[config.mk]
export PLATFORM = asap7
export DESIGN_NAME = doubling_monitor
export DESIGN_NICKNAME = d
export VERILOG_FILES = /design/src/rtl/doubling_monitor_pkg.sv /design/src/rtl/doubling_monitor_event_fifo.sv /design/src/rtl/doubling_monitor.sv
export SDC_FILE = /design/constraint.sdc
export NUM_CORES = 1
export LEC_CHECK = 0
export ABC_AREA = 0
export BUFFER_PORTS_ARGS = -buffer_cell BUFx3_ASAP7_75t_R
export CAP_MARGIN = 20
export CORE_UTILIZATION = 35
export CORNER = BC
export CTS_CLUSTER_DIAMETER = 20
export CTS_CLUSTER_SIZE = 8
export DETAILED_ROUTE_END_ITERATION = 8
export PLACE_DENSITY = 0.6
export SLEW_MARGIN = 20
export SYNTH_ARGS = -nofsm -noshare
export SYNTH_HDL_FRONTEND = slang
export SYNTH_SLANG_ARGS = --single-unit
[constraint.sdc]
# times in ps, capacitances in fF
create_clock -name clk -period 255 [get_ports clk]
set_clock_uncertainty 20 [all_clocks]
set_input_delay 38.25 -clock clk [delete_from_list [all_inputs] [get_ports clk]]
set_output_delay 38.25 -clock clk [all_outputs]
set_load 2 [all_outputs]
[src/rtl/doubling_monitor_pkg.sv]
// Shared types and helpers for the doubling-stage monitor.
package doubling_monitor_pkg;

  // Checker FSM states; encodings are visible on the state output.
  typedef enum logic [1:0] {
    ST_SYNC    = 2'd0,
    ST_TRACK   = 2'd1,
    ST_WRAPPED = 2'd2,
    ST_FAULT   = 2'd3
  } state_t;

  // Event codes carried through the event FIFO; NONE is the empty-head value.
  typedef enum logic [1:0] {
    EV_NONE  = 2'd0,
    EV_SYNC  = 2'd1,
    EV_WRAP  = 2'd2,
    EV_FAULT = 2'd3
  } ev_code_t;

  typedef struct packed {
    ev_code_t    code;
    logic [7:0]  data;
  } event_t;

  // First value of every doubling run.
  localparam logic [7:0] SEED_VALUE = 8'h01;

  // True when exactly one bit of v is set.
  function automatic logic is_onehot(input logic [7:0] v);
    return (v != '0) && ((v & (v - 8'd1)) == '0);
  endfunction

  // Bit position of a one-hot value (undefined input gives highest set bit).
  function automatic logic [2:0] encode_onehot(input logic [7:0] v);
    logic [2:0] idx;
    idx = '0;
    for (int unsigned i = 0; i < 8; i++) begin
      if (v[i]) idx = 3'(i);
    end
    return idx;
  endfunction

endpackage

[src/rtl/doubling_monitor_event_fifo.sv]
// Show-ahead event FIFO with flush; accepts a push while full when the
// head is popped in the same cycle.
module event_fifo
  import doubling_monitor_pkg::*;
#(
  parameter int unsigned DEPTH = 4,
  parameter type         T     = event_t
) (
  input  logic clk,
  input  logic rst_n,
  input  logic push,
  input  T     push_data,
  input  logic pop,
  input  logic flush,
  output T     head,
  output logic empty,
  output logic full
);

  localparam int unsigned AW      = $clog2(DEPTH);
  localparam logic [AW:0] PTR_ONE = (AW + 1)'(1);

  logic [AW:0] r_wr_ptr;
  logic [AW:0] r_rd_ptr;
  T            r_mem [DEPTH];

  logic w_pop_ok;
  logic w_push_ok;

  assign empty = (r_wr_ptr == r_rd_ptr);
  assign full  = (r_wr_ptr[AW] != r_rd_ptr[AW]) &&
                 (r_wr_ptr[AW-1:0] == r_rd_ptr[AW-1:0]);

  // A pop frees the slot the same cycle, so a full FIFO may still accept.
  assign w_pop_ok  = pop && !empty;
  assign w_push_ok = push && (!full || w_pop_ok);

  // Head is forced to zero when empty so the outputs read as NONE/0.
  assign head = empty ? T'('0) : r_mem[r_rd_ptr[AW-1:0]];

  // Pointer update; flush empties the FIFO and overrides push/pop.
  always_ff @(posedge clk or negedge rst_n) begin
    if (!rst_n) begin
      r_wr_ptr <= '0;
      r_rd_ptr <= '0;
    end else if (flush) begin
      r_wr_ptr <= '0;
      r_rd_ptr <= '0;
    end else begin
      if (w_push_ok) r_wr_ptr <= r_wr_ptr + PTR_ONE;
      if (w_pop_ok)  r_rd_ptr <= r_rd_ptr + PTR_ONE;
    end
  end

  // Storage write; contents are don't-care until the pointers expose them.
  always_ff @(posedge clk) begin
    if (w_push_ok && !flush) r_mem[r_wr_ptr[AW-1:0]] <= push_data;
  end

endmodule

[src/rtl/doubling_monitor.sv]
// Checks that the doubling stage output follows 1,2,4..128,0,0.. and logs
// SYNC/WRAP/FAULT events into a FIFO drained over valid/ready.
module doubling_monitor
  import doubling_monitor_pkg::*;
#(
  parameter int unsigned FIFO_DEPTH = 4
) (
  input  logic       clk,
  input  logic       rst_n,
  input  logic [7:0] in_value,
  input  logic       clear,
  output logic [1:0] state,
  output logic [2:0] log2_idx,
  output logic       idx_valid,
  output logic [7:0] mismatch_count,
  output logic       ev_valid,
  input  logic       ev_ready,
  output logic [1:0] ev_code,
  output logic [7:0] ev_data,
  output logic       ev_dropped
);

  state_t     r_state;
  state_t     w_next_state;
  logic [7:0] r_prev;
  logic [7:0] w_expected;
  logic [2:0] r_log2_idx;
  logic       r_idx_valid;
  logic [7:0] r_mismatch_count;
  logic       r_ev_dropped;

  logic       w_push;
  event_t     w_push_ev;
  logic       w_fault_hit;
  logic       w_pop;
  logic       w_fifo_empty;
  logic       w_fifo_full;
  event_t     w_head;

  // 8-bit shift drops bit 7, giving the truncated doubling directly.
  assign w_expected = r_prev << 1;

  // Next-state and event selection; clear wins over every transition.
  always_comb begin
    w_next_state = r_state;
    w_push       = 1'b0;
    w_push_ev    = '{code: EV_NONE, data: '0};
    w_fault_hit  = 1'b0;
    if (clear) begin
      w_next_state = ST_SYNC;
    end else begin
      case (r_state)
        ST_SYNC: begin
          if (in_value == SEED_VALUE) begin
            w_next_state = ST_TRACK;
            w_push       = 1'b1;
            w_push_ev    = '{code: EV_SYNC, data: in_value};
          end
        end
        ST_TRACK: begin
          if (in_value == w_expected && in_value != '0) begin
            w_next_state = ST_TRACK;
          end else if (in_value == w_expected) begin
            w_next_state = ST_WRAPPED;
            w_push       = 1'b1;
            w_push_ev    = '{code: EV_WRAP, data: in_value};
          end else begin
            w_next_state = ST_FAULT;
            w_push       = 1'b1;
            w_push_ev    = '{code: EV_FAULT, data: in_value};
            w_fault_hit  = 1'b1;
          end
        end
        ST_WRAPPED: begin
          if (in_value == '0) begin
            w_next_state = ST_WRAPPED;
          end else if (in_value == SEED_VALUE) begin
            w_next_state = ST_TRACK;
            w_push       = 1'b1;
            w_push_ev    = '{code: EV_SYNC, data: in_value};
          end else begin
            w_next_state = ST_FAULT;
            w_push       = 1'b1;
            w_push_ev    = '{code: EV_FAULT, data: in_value};
            w_fault_hit  = 1'b1;
          end
        end
        default: begin
          w_next_state = ST_FAULT;
        end
      endcase
    end
  end

  // State register and previous-sample capture.
  always_ff @(posedge clk or negedge rst_n) begin
    if (!rst_n) begin
      r_state <= ST_SYNC;
      r_prev  <= '0;
    end else begin
      r_state <= w_next_state;
      r_prev  <= in_value;
    end
  end

  // Bit-position report for samples that keep or enter tracking.
  always_ff @(posedge clk or negedge rst_n) begin
    if (!rst_n) begin
      r_log2_idx  <= '0;
      r_idx_valid <= 1'b0;
    end else if (w_next_state == ST_TRACK && is_onehot(in_value)) begin
      r_log2_idx  <= encode_onehot(in_value);
      r_idx_valid <= 1'b1;
    end else begin
      r_idx_valid <= 1'b0;
    end
  end

  // Saturating fault counter; survives clear.
  always_ff @(posedge clk or negedge rst_n) begin
    if (!rst_n) begin
      r_mismatch_count <= '0;
    end else if (w_fault_hit && r_mismatch_count != '1) begin
      r_mismatch_count <= r_mismatch_count + 8'd1;
    end
  end

  // Sticky drop flag: a push that the full FIFO could not take.
  always_ff @(posedge clk or negedge rst_n) begin
    if (!rst_n) begin
      r_ev_dropped <= 1'b0;
    end else if (clear) begin
      r_ev_dropped <= 1'b0;
    end else if (w_push && w_fifo_full && !w_pop) begin
      r_ev_dropped <= 1'b1;
    end
  end

  assign w_pop = ev_ready && !w_fifo_empty;

  event_fifo #(
    .DEPTH (FIFO_DEPTH),
    .T     (event_t)
  ) u_event_fifo (
    .clk       (clk),
    .rst_n     (rst_n),
    .push      (w_push),
    .push_data (w_push_ev),
    .pop       (ev_ready),
    .flush     (clear),
    .head      (w_head),
    .empty     (w_fifo_empty),
    .full      (w_fifo_full)
  );

  assign state          = r_state;
  assign log2_idx       = r_log2_idx;
  assign idx_valid      = r_idx_valid;
  assign mismatch_count = r_mismatch_count;
  assign ev_valid       = !w_fifo_empty;
  assign ev_code        = w_head.code;
  assign ev_data        = w_head.data;
  assign ev_dropped     = r_ev_dropped;

endmodule
==> metrics.txt, run 1 <==
outcome=finished, violations left; failing checks=negative setup slack; Non-Filler Instances=616; Design Power=1.98 mW; Cell variety after synth=32; reg2reg end=log2_idx[0]; hold path startpoint=ev_ready; Tightest Pin Transition=99.1 ps; routed vias=3756; Tmin final=261 ps; placed cell count=575; via/cell ratio=6.10; H-tree depth=3; final hold vios=0; Worst Setup Slack, final=-6.42 ps; drt initial violations=82; clock sinks=68; leakage=42.9 nW; max cap viols=0; largest net degree at the start of global routing=43; antenna diode count=0; Skew-Pair Late Insertion Delay=48 ps; share of cells above drive strength 1=47.3%; Synth top area share=21.8%; Fmax=3.83 GHz; top post-synthesis cells by area=DFFHQNx1, DFFASRHQNx1, NAND2x1, OA21x2, OA211x2; Main synth FF type=DFFHQNx1; Syn. warnings=1; GRT Total Usage=6.23%; core outline area=150 sq um; Hold EP=u_event_fifo.r_rd_ptr[1]; highest metal used=M5; top cell type by total area after synthesis=DFFHQNx1; relative max-transition margin=69.0%; final net count=533; Clock transition at path regs=17 ps; CTS Buffer Depth=2; Area Growth Syn to Fin=25.9%; Routed M4 length=54 um; GRT Residual Overflow=0; synthesized cell area=53.6 sq um; Hold Path Stages=4; first-pass GRT wire length=1660 um; Die Wd=14.4 um; Pre-antenna DRT Iters=3; DRT antenna net count=0; sequential area share after synthesis=41.6%; num ports=38; maximum fanout along the worst path=6; final wirelength=1010 um; gpl congestion=0.518; #FFs+latches synth=68; reg-to-reg slack, setup=14 ps; height of the die=14.4 um; RSZ-0062 raised after global routing=true; CTS Buf Count=9; M3 WL=489 um; worst hold path type=in -> reg; required time worst endpoint=197 ps; Root Driver=BUFx4; dpl hpwl=734 um; die area=207 sq um; Synth async-reset ratio=41.2%; WL/cell=1.64 um; CTS tree=done; pwr dens=29400 nW/um^2; final setup violating endpoints=11; worst-case vdd ir drop=7.07 mV; Reg2Reg Depth=7; arrival time at the worst endpoint=203 ps; RR Startpoint=state[0]; CP Capture Type=primary output; Syn Inst Count=401; synthesized area per cell=0.134 sq um; vias in the first global route=3498; PortBufs=37; Slew Limit Fails=0; M2 wire length=450 um; kind of critical path=reg -> out; row count=45; Startpoint Class=flop; initial core utilization=35.8%; period utilization=103%; Post-route DRC=0
-- cells in the mapped netlist (all sizes together) (8+ instances only) --
library cell and number:
OA211 24, XOR2 8, DFFHQN 40, NOR2 11
AO21 9, DFFASRHQN 28, INV 49, OR3 14
BUF 27, OA21 57, XNOR2 9, AND2 12
NAND2 68
-- per-layer routing --
layer | vias to the layer above | GRT usage [%]
M3 | 110 | 12.0
M7 | - | 0
M4 | 27 | 2.04
M1 | 1535 | -
M6 | 0 | 0
M2 | 2084 | 14.6
M5 | 0 | 1.80
-- layout make-up --
type,count,area [sq um]
Clock buffer,13,2.04
Clock inverter,3,0.277
Fill cell,776,82.1
Inverter,49,2.16
Multi-Input combinational cell,256,26.8
Sequential cell,68,22.3
Tap cell,90,2.62
Tie cell,28,1.22
Timing Repair Buffer,109,10.1
-- cells by family (layout without fill, tap and decap cells) --
logic type | after synthesis | in the layout | synth area share, %
flops | 68 | 68 | 41.6
other cells | 1 | 28 | 0.0817
simple gates | 132 | 132 | 22.6
compound gates | 107 | 107 | 21.9
xor+xnor | 17 | 17 | 5.09
buf+inv | 76 | 174 | 8.71
-- critical path, cell delays in order (launching register included) --
cell and delay (ps):
DFFASRHQNx1 47, BUFx3 16, XNOR2x2 28, NAND3x2 16, BUFx6f 17, OA21x2 16
BUFx3 13
-- placed cells by master, fill, tap and decap left out, drive strengths merged, types with 6 or more instances in the layout --
cell type and n:
DFFHQN 40, AND2 12, TIEHI 28, OAI21 6, XOR2 8, OR2 6, NAND2 68, DFFASRHQN 28
OA21 57, OR4 6, NOR2 11, OA211 24, INV 52, AO21 9, BUF 122, OR3 14
AND3 6, XNOR2 9
-- where the power goes --
group	internal (mW)	total, mW	switching, mW
Clock	0.219	0.380	0.161
Combinational	0.519	0.857	0.338
Sequential	0.620	0.743	0.123
-- flip-flops by register name, summed over array words and instances, names as in the netlist --
signal and count:
u_event_fifo.r_mem 40, r_prev 7, u_event_fifo.r_wr_ptr 3, log2_idx 3
ev_dropped 1, mismatch_count 8, state 2, idx_valid 1
u_event_fifo.r_rd_ptr 3
-- through the flow --
stage	hold WS, ps	cell area (sq um)	setup slack (ps)	utilization (%)	TNS (ps)
finish	1.74	67.5	-6.42	45.1	-58.3
global route	0.853	67.5	-13.9	45.1	-139
CTS	0.495	67.2	-0.561	44.9	-0.863
detailed placement	20.1	62.7	-4.66	41.9	-96.9
global placement	20.0	62.7	-4.49	41.9	-58.7
floorplan	1.35	54.8	0.890	-	0
-- worst max-delay path by stage --
stage                                to  slack [ps]                      from
6_report                     ev_data[3]          -6  u_event_fifo.r_rd_ptr[1]
3_3_place_gp   u_event_fifo.r_mem[1][9]          -4               in_value[6]
5_1_grt                      ev_data[2]         -14  u_event_fifo.r_rd_ptr[1]
3_5_place_dp   u_event_fifo.r_mem[1][8]          -5               in_value[6]
2_1_floorplan  u_event_fifo.r_mem[3][0]         0.9               in_value[4]
4_1_cts                      ev_data[4]        -0.6  u_event_fifo.r_rd_ptr[1]
-- timing repair --
item,4_1_cts,5_1_grt
resized for setup,10,2
setup buffers,5,2
pin swaps,2,0
hold endpoints to repair,37,0
gates cloned,1,0
hold buffers,18,0
endpoints found under the setup margin,10,10
No activity file was read; power rests on OpenSTA's default activity.
==> run 2, diff against run 1 <==
Settings changed: CAP_MARGIN 20 to unset.
Clock period 255 ps to 220 ps, I/O delays scaled along.
==> metrics.txt, run 2 (synthesis gave the netlist of run 1 again) <==
kind of critical path=reg -> out; worst hold path type=in -> reg; outcome=finished, violations left; Routed M4 length=59 um (+9.3%); maximum fanout along the worst path=19 (+13); CTS Buf Count=9 (unchanged); FF+latch area=22.3 sq um (unchanged); Root Driver=BUFx4; commonest non-fill, non-tap cells in the layout=BUFx3, OA21x2, INVx1, DFFHQNx1, NAND2x2; num ports=38 (unchanged); worst-case vdd ir drop=5.98 mV (-15%); Tmin final=254 ps; WL/cell=1.64 um (-0.28%); final hold slack=3.09 ps (+1.35 ps); DRT antenna net count=0 (unchanged); Seq pwr share=38.3% (+0.8 points); Design Area, Final=72.5 sq um (+7.5%); Skew-Pair Late Insertion Delay=47 ps (about the same); Pre-antenna DRT Iters=4 (+1); M2 wire length=442 um (-1.8%); final setup TNS=-869 ps (-810 ps); required time worst endpoint=167 ps (-30 ps); die area=207 sq um (unchanged); antenna diode count=0 (unchanged); final core occ=48.5% (+3.4 points); initial core utilization=35.8% (unchanged); failing checks=negative setup slack; dpl hpwl=752 um (+2.5%); Clock transition at path regs=16 ps (about the same); Filler cells=739 (-4.8%); gpl congestion=0.537 (+3.8%); max FFs per register=40 (unchanged); Comb power frac=47.6% (+4.3 points); Post-DP Area=64.8 sq um (+3.4%); relative max-transition margin=70.9% (+1.8 points); Tightest Pin Transition=93.3 ps (-5.86 ps); clock sinks=68 (unchanged); PortBufs=37 (unchanged); GRT Total Usage=6.72% (+0.49 points); Startpoint Class=flop; arrival time at the worst endpoint=201 ps (-2 ps); final net count=564 (+5.8%); core outline area=150 sq um (unchanged); pwr dens=32100 nW/um^2 (+9.3%); drt initial violations=49 (-40%); M3 WL=538 um (+10%); row count=45 (unchanged); Multi-input gate area=29.3 sq um (+9.6%); first-pass GRT wire length=1800 um (+8.2%); routed vias=3864 (+2.9%); leakage=48.9 nW (+14%); largest net degree at the start of global routing=29 (-33%); most common cell after layout, fill and taps aside=BUFx3; Die Wd=14.4 um (unchanged); share of cells above drive strength 1=58.2% (+11 points); max cap viols=0 (unchanged); CTS tree=done; final setup violating endpoints=57 (+46); period utilization=116%; vias in the first global route=3856 (+10%); switching share of power=32.5% (+1.0 points); Area Growth Syn to Fin=35.3%; Post-route DRC=0 (unchanged); Design Power=2.33 mW (+17%); Psw=0.755 mW (+21%); H-tree depth=3 (unchanged); CTS Buffer Depth=2 (unchanged); final hold vios=0 (unchanged); Fmax=3.93 GHz; final wirelength=1060 um (+4.7%); CP Capture Type=primary output; clock share of power=14.1% (-5.1 points); GRT Residual Overflow=0 (unchanged); via/cell ratio=5.97 (-2.1%); RSZ-0062 raised after global routing=true; height of the die=14.4 um (unchanged); Slew Limit Fails=0 (unchanged); Worst Setup Slack, final=-34.4 ps (-28.0 ps); Int Power=1.57 mW (+16%)
## run 2: cell count changes in the layout (fill, tap and decap cells not counted), sizes merged
| cell | before | now |
|---|---|---|
| BUF | 122 | 154 |
| INV | 52 | 51 |
## run 2: worst max-delay path: stages, from the launching register on
cell	delay [ps]
DFFASRHQNx1	45
BUFx3	19
BUFx6f	18
NAND2x1	8
OA211x2	26
OA21x2	17
BUFx3	13
## run 2: routing by layer
metal	vias up	track usage, %	share of wire, %
M4	24	2.21	5.6
M3	123	13.6	51
M6	0	0	0
M5	0	1.82	1.9
M1	1598	-	-
M7	-	0	0
M2	2119	15.0	42
## run 2: final timing paths
kind	start	to	slack [ps]	depth (start not counted)
min in group asynchronous	rst_n	mismatch_count[2]	11	4
max in group asynchronous	rst_n	r_prev[4]	145	4
worst min-delay path	ev_ready	u_event_fifo.r_rd_ptr[1]	3	5
worst max register to register	state[0]	log2_idx[0]	-16	7
worst max-delay path	u_event_fifo.r_rd_ptr[1]	ev_data[7]	-34	6
worst min register to register	log2_idx[0]	log2_idx[0]	19	1
## run 2: power groups by stage
stage               logic, mW  clock network, mW  registers (mW)
floorplan               0.730                  0           0.864
global placement        0.964                  0           0.863
detailed placement      0.973                  0           0.864
CTS                      1.08              0.333           0.874
global route             1.16              0.352           0.900
finish                   1.11              0.329           0.891
## run 2: timing repair
item | CTS | global route
pin swaps | 24 | 12
setup buffers | 7 | 4
endpoints found under the hold margin | 39 | 3
hold buffers | 14 | 3
gates resized for setup | 52 | 18
cloned | 5 | 0
endpoints found under the setup margin | 60 | 59
## run 2: layout make-up
class / count / area share [%]
inverters: 49 / 3.08
tie cells: 28 / 1.69
clock buffers: 14 / 2.13
flip-flops and latches: 68 / 30.7
well taps: 90 / 3.62
repair buffers: 140 / 18.1
clock inverters: 2 / 0.161
multi-input cells: 256 / 40.5
## run 2: per-stage QoR
stage | instances | setup slack (ps)
after floorplan | 428 | -27.2
after global placement | 598 | -32.4
after detailed placement | 598 | -33.3
after CTS | 640 | -34.9
after global routing | 647 | -42.7
final | 647 | -34.4
==> run 3, diff against run 2 <==
Settings changed: RECOVER_POWER set to 25.
==> metrics.txt, run 3 (synthesis gave the netlist of run 1 again) <==
outcome=finished, violations left; failing checks=negative setup slack; clock sinks=68 (unchanged); Design Area, Final=72.5 sq um (about the same); pwr dens=32100 nW/um^2 (about the same); antenna diode count=0 (unchanged); CP Capture Type=primary output; max cap viols=0 (unchanged); row count=45 (unchanged); RSZ-0062 raised after global routing=true; placed cell count=598 (unchanged); final wirelength=1060 um (unchanged); FF+latch area=22.3 sq um (unchanged); CTS Buf Count=9 (unchanged); final hold vios=0 (unchanged); Root Driver=BUFx4; core outline area=150 sq um (unchanged); num ports=38 (unchanged); most common cell after layout, fill and taps aside=BUFx3; Post-route DRC=0 (unchanged); Area Growth Syn to Fin=35.3% (about the same); initial core utilization=35.8% (unchanged); arrival time at the worst endpoint=201 ps (about the same); CP max stage cell=DFFASRHQNx1; Non-Filler Instances=647 (unchanged); Slew Limit Fails=0 (unchanged); Skew-Pair Late Insertion Delay=47 ps (about the same); relative max-transition margin=70.9% (unchanged); cell breakdown of the critical path=BUFx3, BUFx6f, NAND2x1, OA211x2, OA21x2, BUFx3; height of the die=14.4 um (unchanged); final net count=564 (unchanged); Pre-antenna DRT Iters=4 (unchanged); first-pass GRT wire length=1800 um (unchanged); Multi-input gate area=29.3 sq um (unchanged); Tmin final=254 ps (unchanged); share of cells above drive strength 1=58.2% (unchanged); commonest non-fill, non-tap cells in the layout=BUFx3, OA21x2, INVx1, DFFHQNx1, NAND2x2; dpl hpwl=752 um (unchanged); required time worst endpoint=167 ps (about the same); Design Power=2.33 mW (about the same); via/cell ratio=5.97 (unchanged); Fmax=3.93 GHz (unchanged); Die Wd=14.4 um (unchanged); WL/cell=1.64 um (unchanged); final setup TNS=-869 ps (unchanged); PortBufs=37 (unchanged); H-tree depth=3 (unchanged); gpl congestion=0.537 (unchanged); die area=207 sq um (unchanged); period utilization=116% (unchanged); Tightest Pin Transition=93.3 ps (-0.0000305 ps); Startpoint Class=flop; largest net degree at the start of global routing=29 (unchanged); Crit path top cell by count=BUFx3; DRT antenna net count=0 (unchanged); Worst path max stage delay=45 ps (about the same); final setup violating endpoints=57 (unchanged); maximum fanout along the worst path=19 (unchanged); drt initial violations=49 (unchanged); GRT Total Usage=6.72% (unchanged); Filler cells=740 (+0.14%); worst hold path type=in -> reg; Post-DP Area=64.8 sq um (unchanged); CTS Buffer Depth=2 (unchanged); max FFs per register=40 (unchanged); routed vias=3864 (unchanged); leakage=48.8 nW (about the same); Clock transition at path regs=16 ps (about the same); kind of critical path=reg -> out; GRT Residual Overflow=0 (unchanged); CTS tree=done; worst-case vdd ir drop=5.98 mV (about the same); vias in the first global route=3856 (unchanged); Worst Setup Slack, final=-34.4 ps (unchanged)
## run 3: final timing paths
kind                                          startpoint                       end  slack (ps)  cells after the start
worst max-delay path            u_event_fifo.r_rd_ptr[1]                ev_data[7]         -34                      6
worst min-delay path                            ev_ready  u_event_fifo.r_rd_ptr[1]           3                      5
worst max register to register                  state[0]               log2_idx[0]         -16                      7
worst min register to register               log2_idx[0]               log2_idx[0]          19                      1
max in group asynchronous                          rst_n                 r_prev[4]         145                      4
min in group asynchronous                          rst_n         mismatch_count[2]          11                      4
## run 3: worst max-delay path: cells and delay by family (launching register included)
kind	cells	cell delay, ps
buffers and inverters	3	51
and+or+nand+nor	1	8
DFF	1	45
AOI/OAI and AO/OA	2	43
## run 3: cell type report
| cell class | instances | share of cell area [%] |
|---|---|---|
| Sequential cell | 68 | 30.7 |
| Clock buffer | 14 | 2.13 |
| Clock inverter | 2 | 0.161 |
| Tie cell | 28 | 1.69 |
| Tap cell | 90 | 3.62 |
| Multi-Input combinational cell | 256 | 40.5 |
| Timing Repair Buffer | 140 | 18.1 |
| Inverter | 49 | 3.08 |
## run 3: routing by layer
metal,up-vias,track usage [%],routed length (um)
M1,1598,-,-
M2,2119,15.0,442
M3,123,13.6,538
M4,24,2.21,59
M5,0,1.82,20
M6,0,0,0
M7,-,0,0
## run 3: power by group
group	switching (mW)	internal, mW
combinational	0.423	0.684
clock	0.161	0.167
sequential	0.171	0.720
total	0.755	1.57
## run 3: what timing repair did
item	CTS	global route
endpoints found under the setup margin	60	59
hold buffers	14	3
hold endpoints to repair	39	3
cloned	5	0
resized for setup	52	18
setup buffers	7	4
pin swaps	24	12
## run 3: through the flow
step,util [%],hold WS (ps),setup slack [ps]
global route,48.5,1.26,-42.7
CTS,47.5,0.373,-34.9
detailed placement,43.3,19.6,-33.3
finish,48.5,3.09,-34.4
floorplan,-,-3.90,-27.2
global placement,43.3,19.5,-32.4
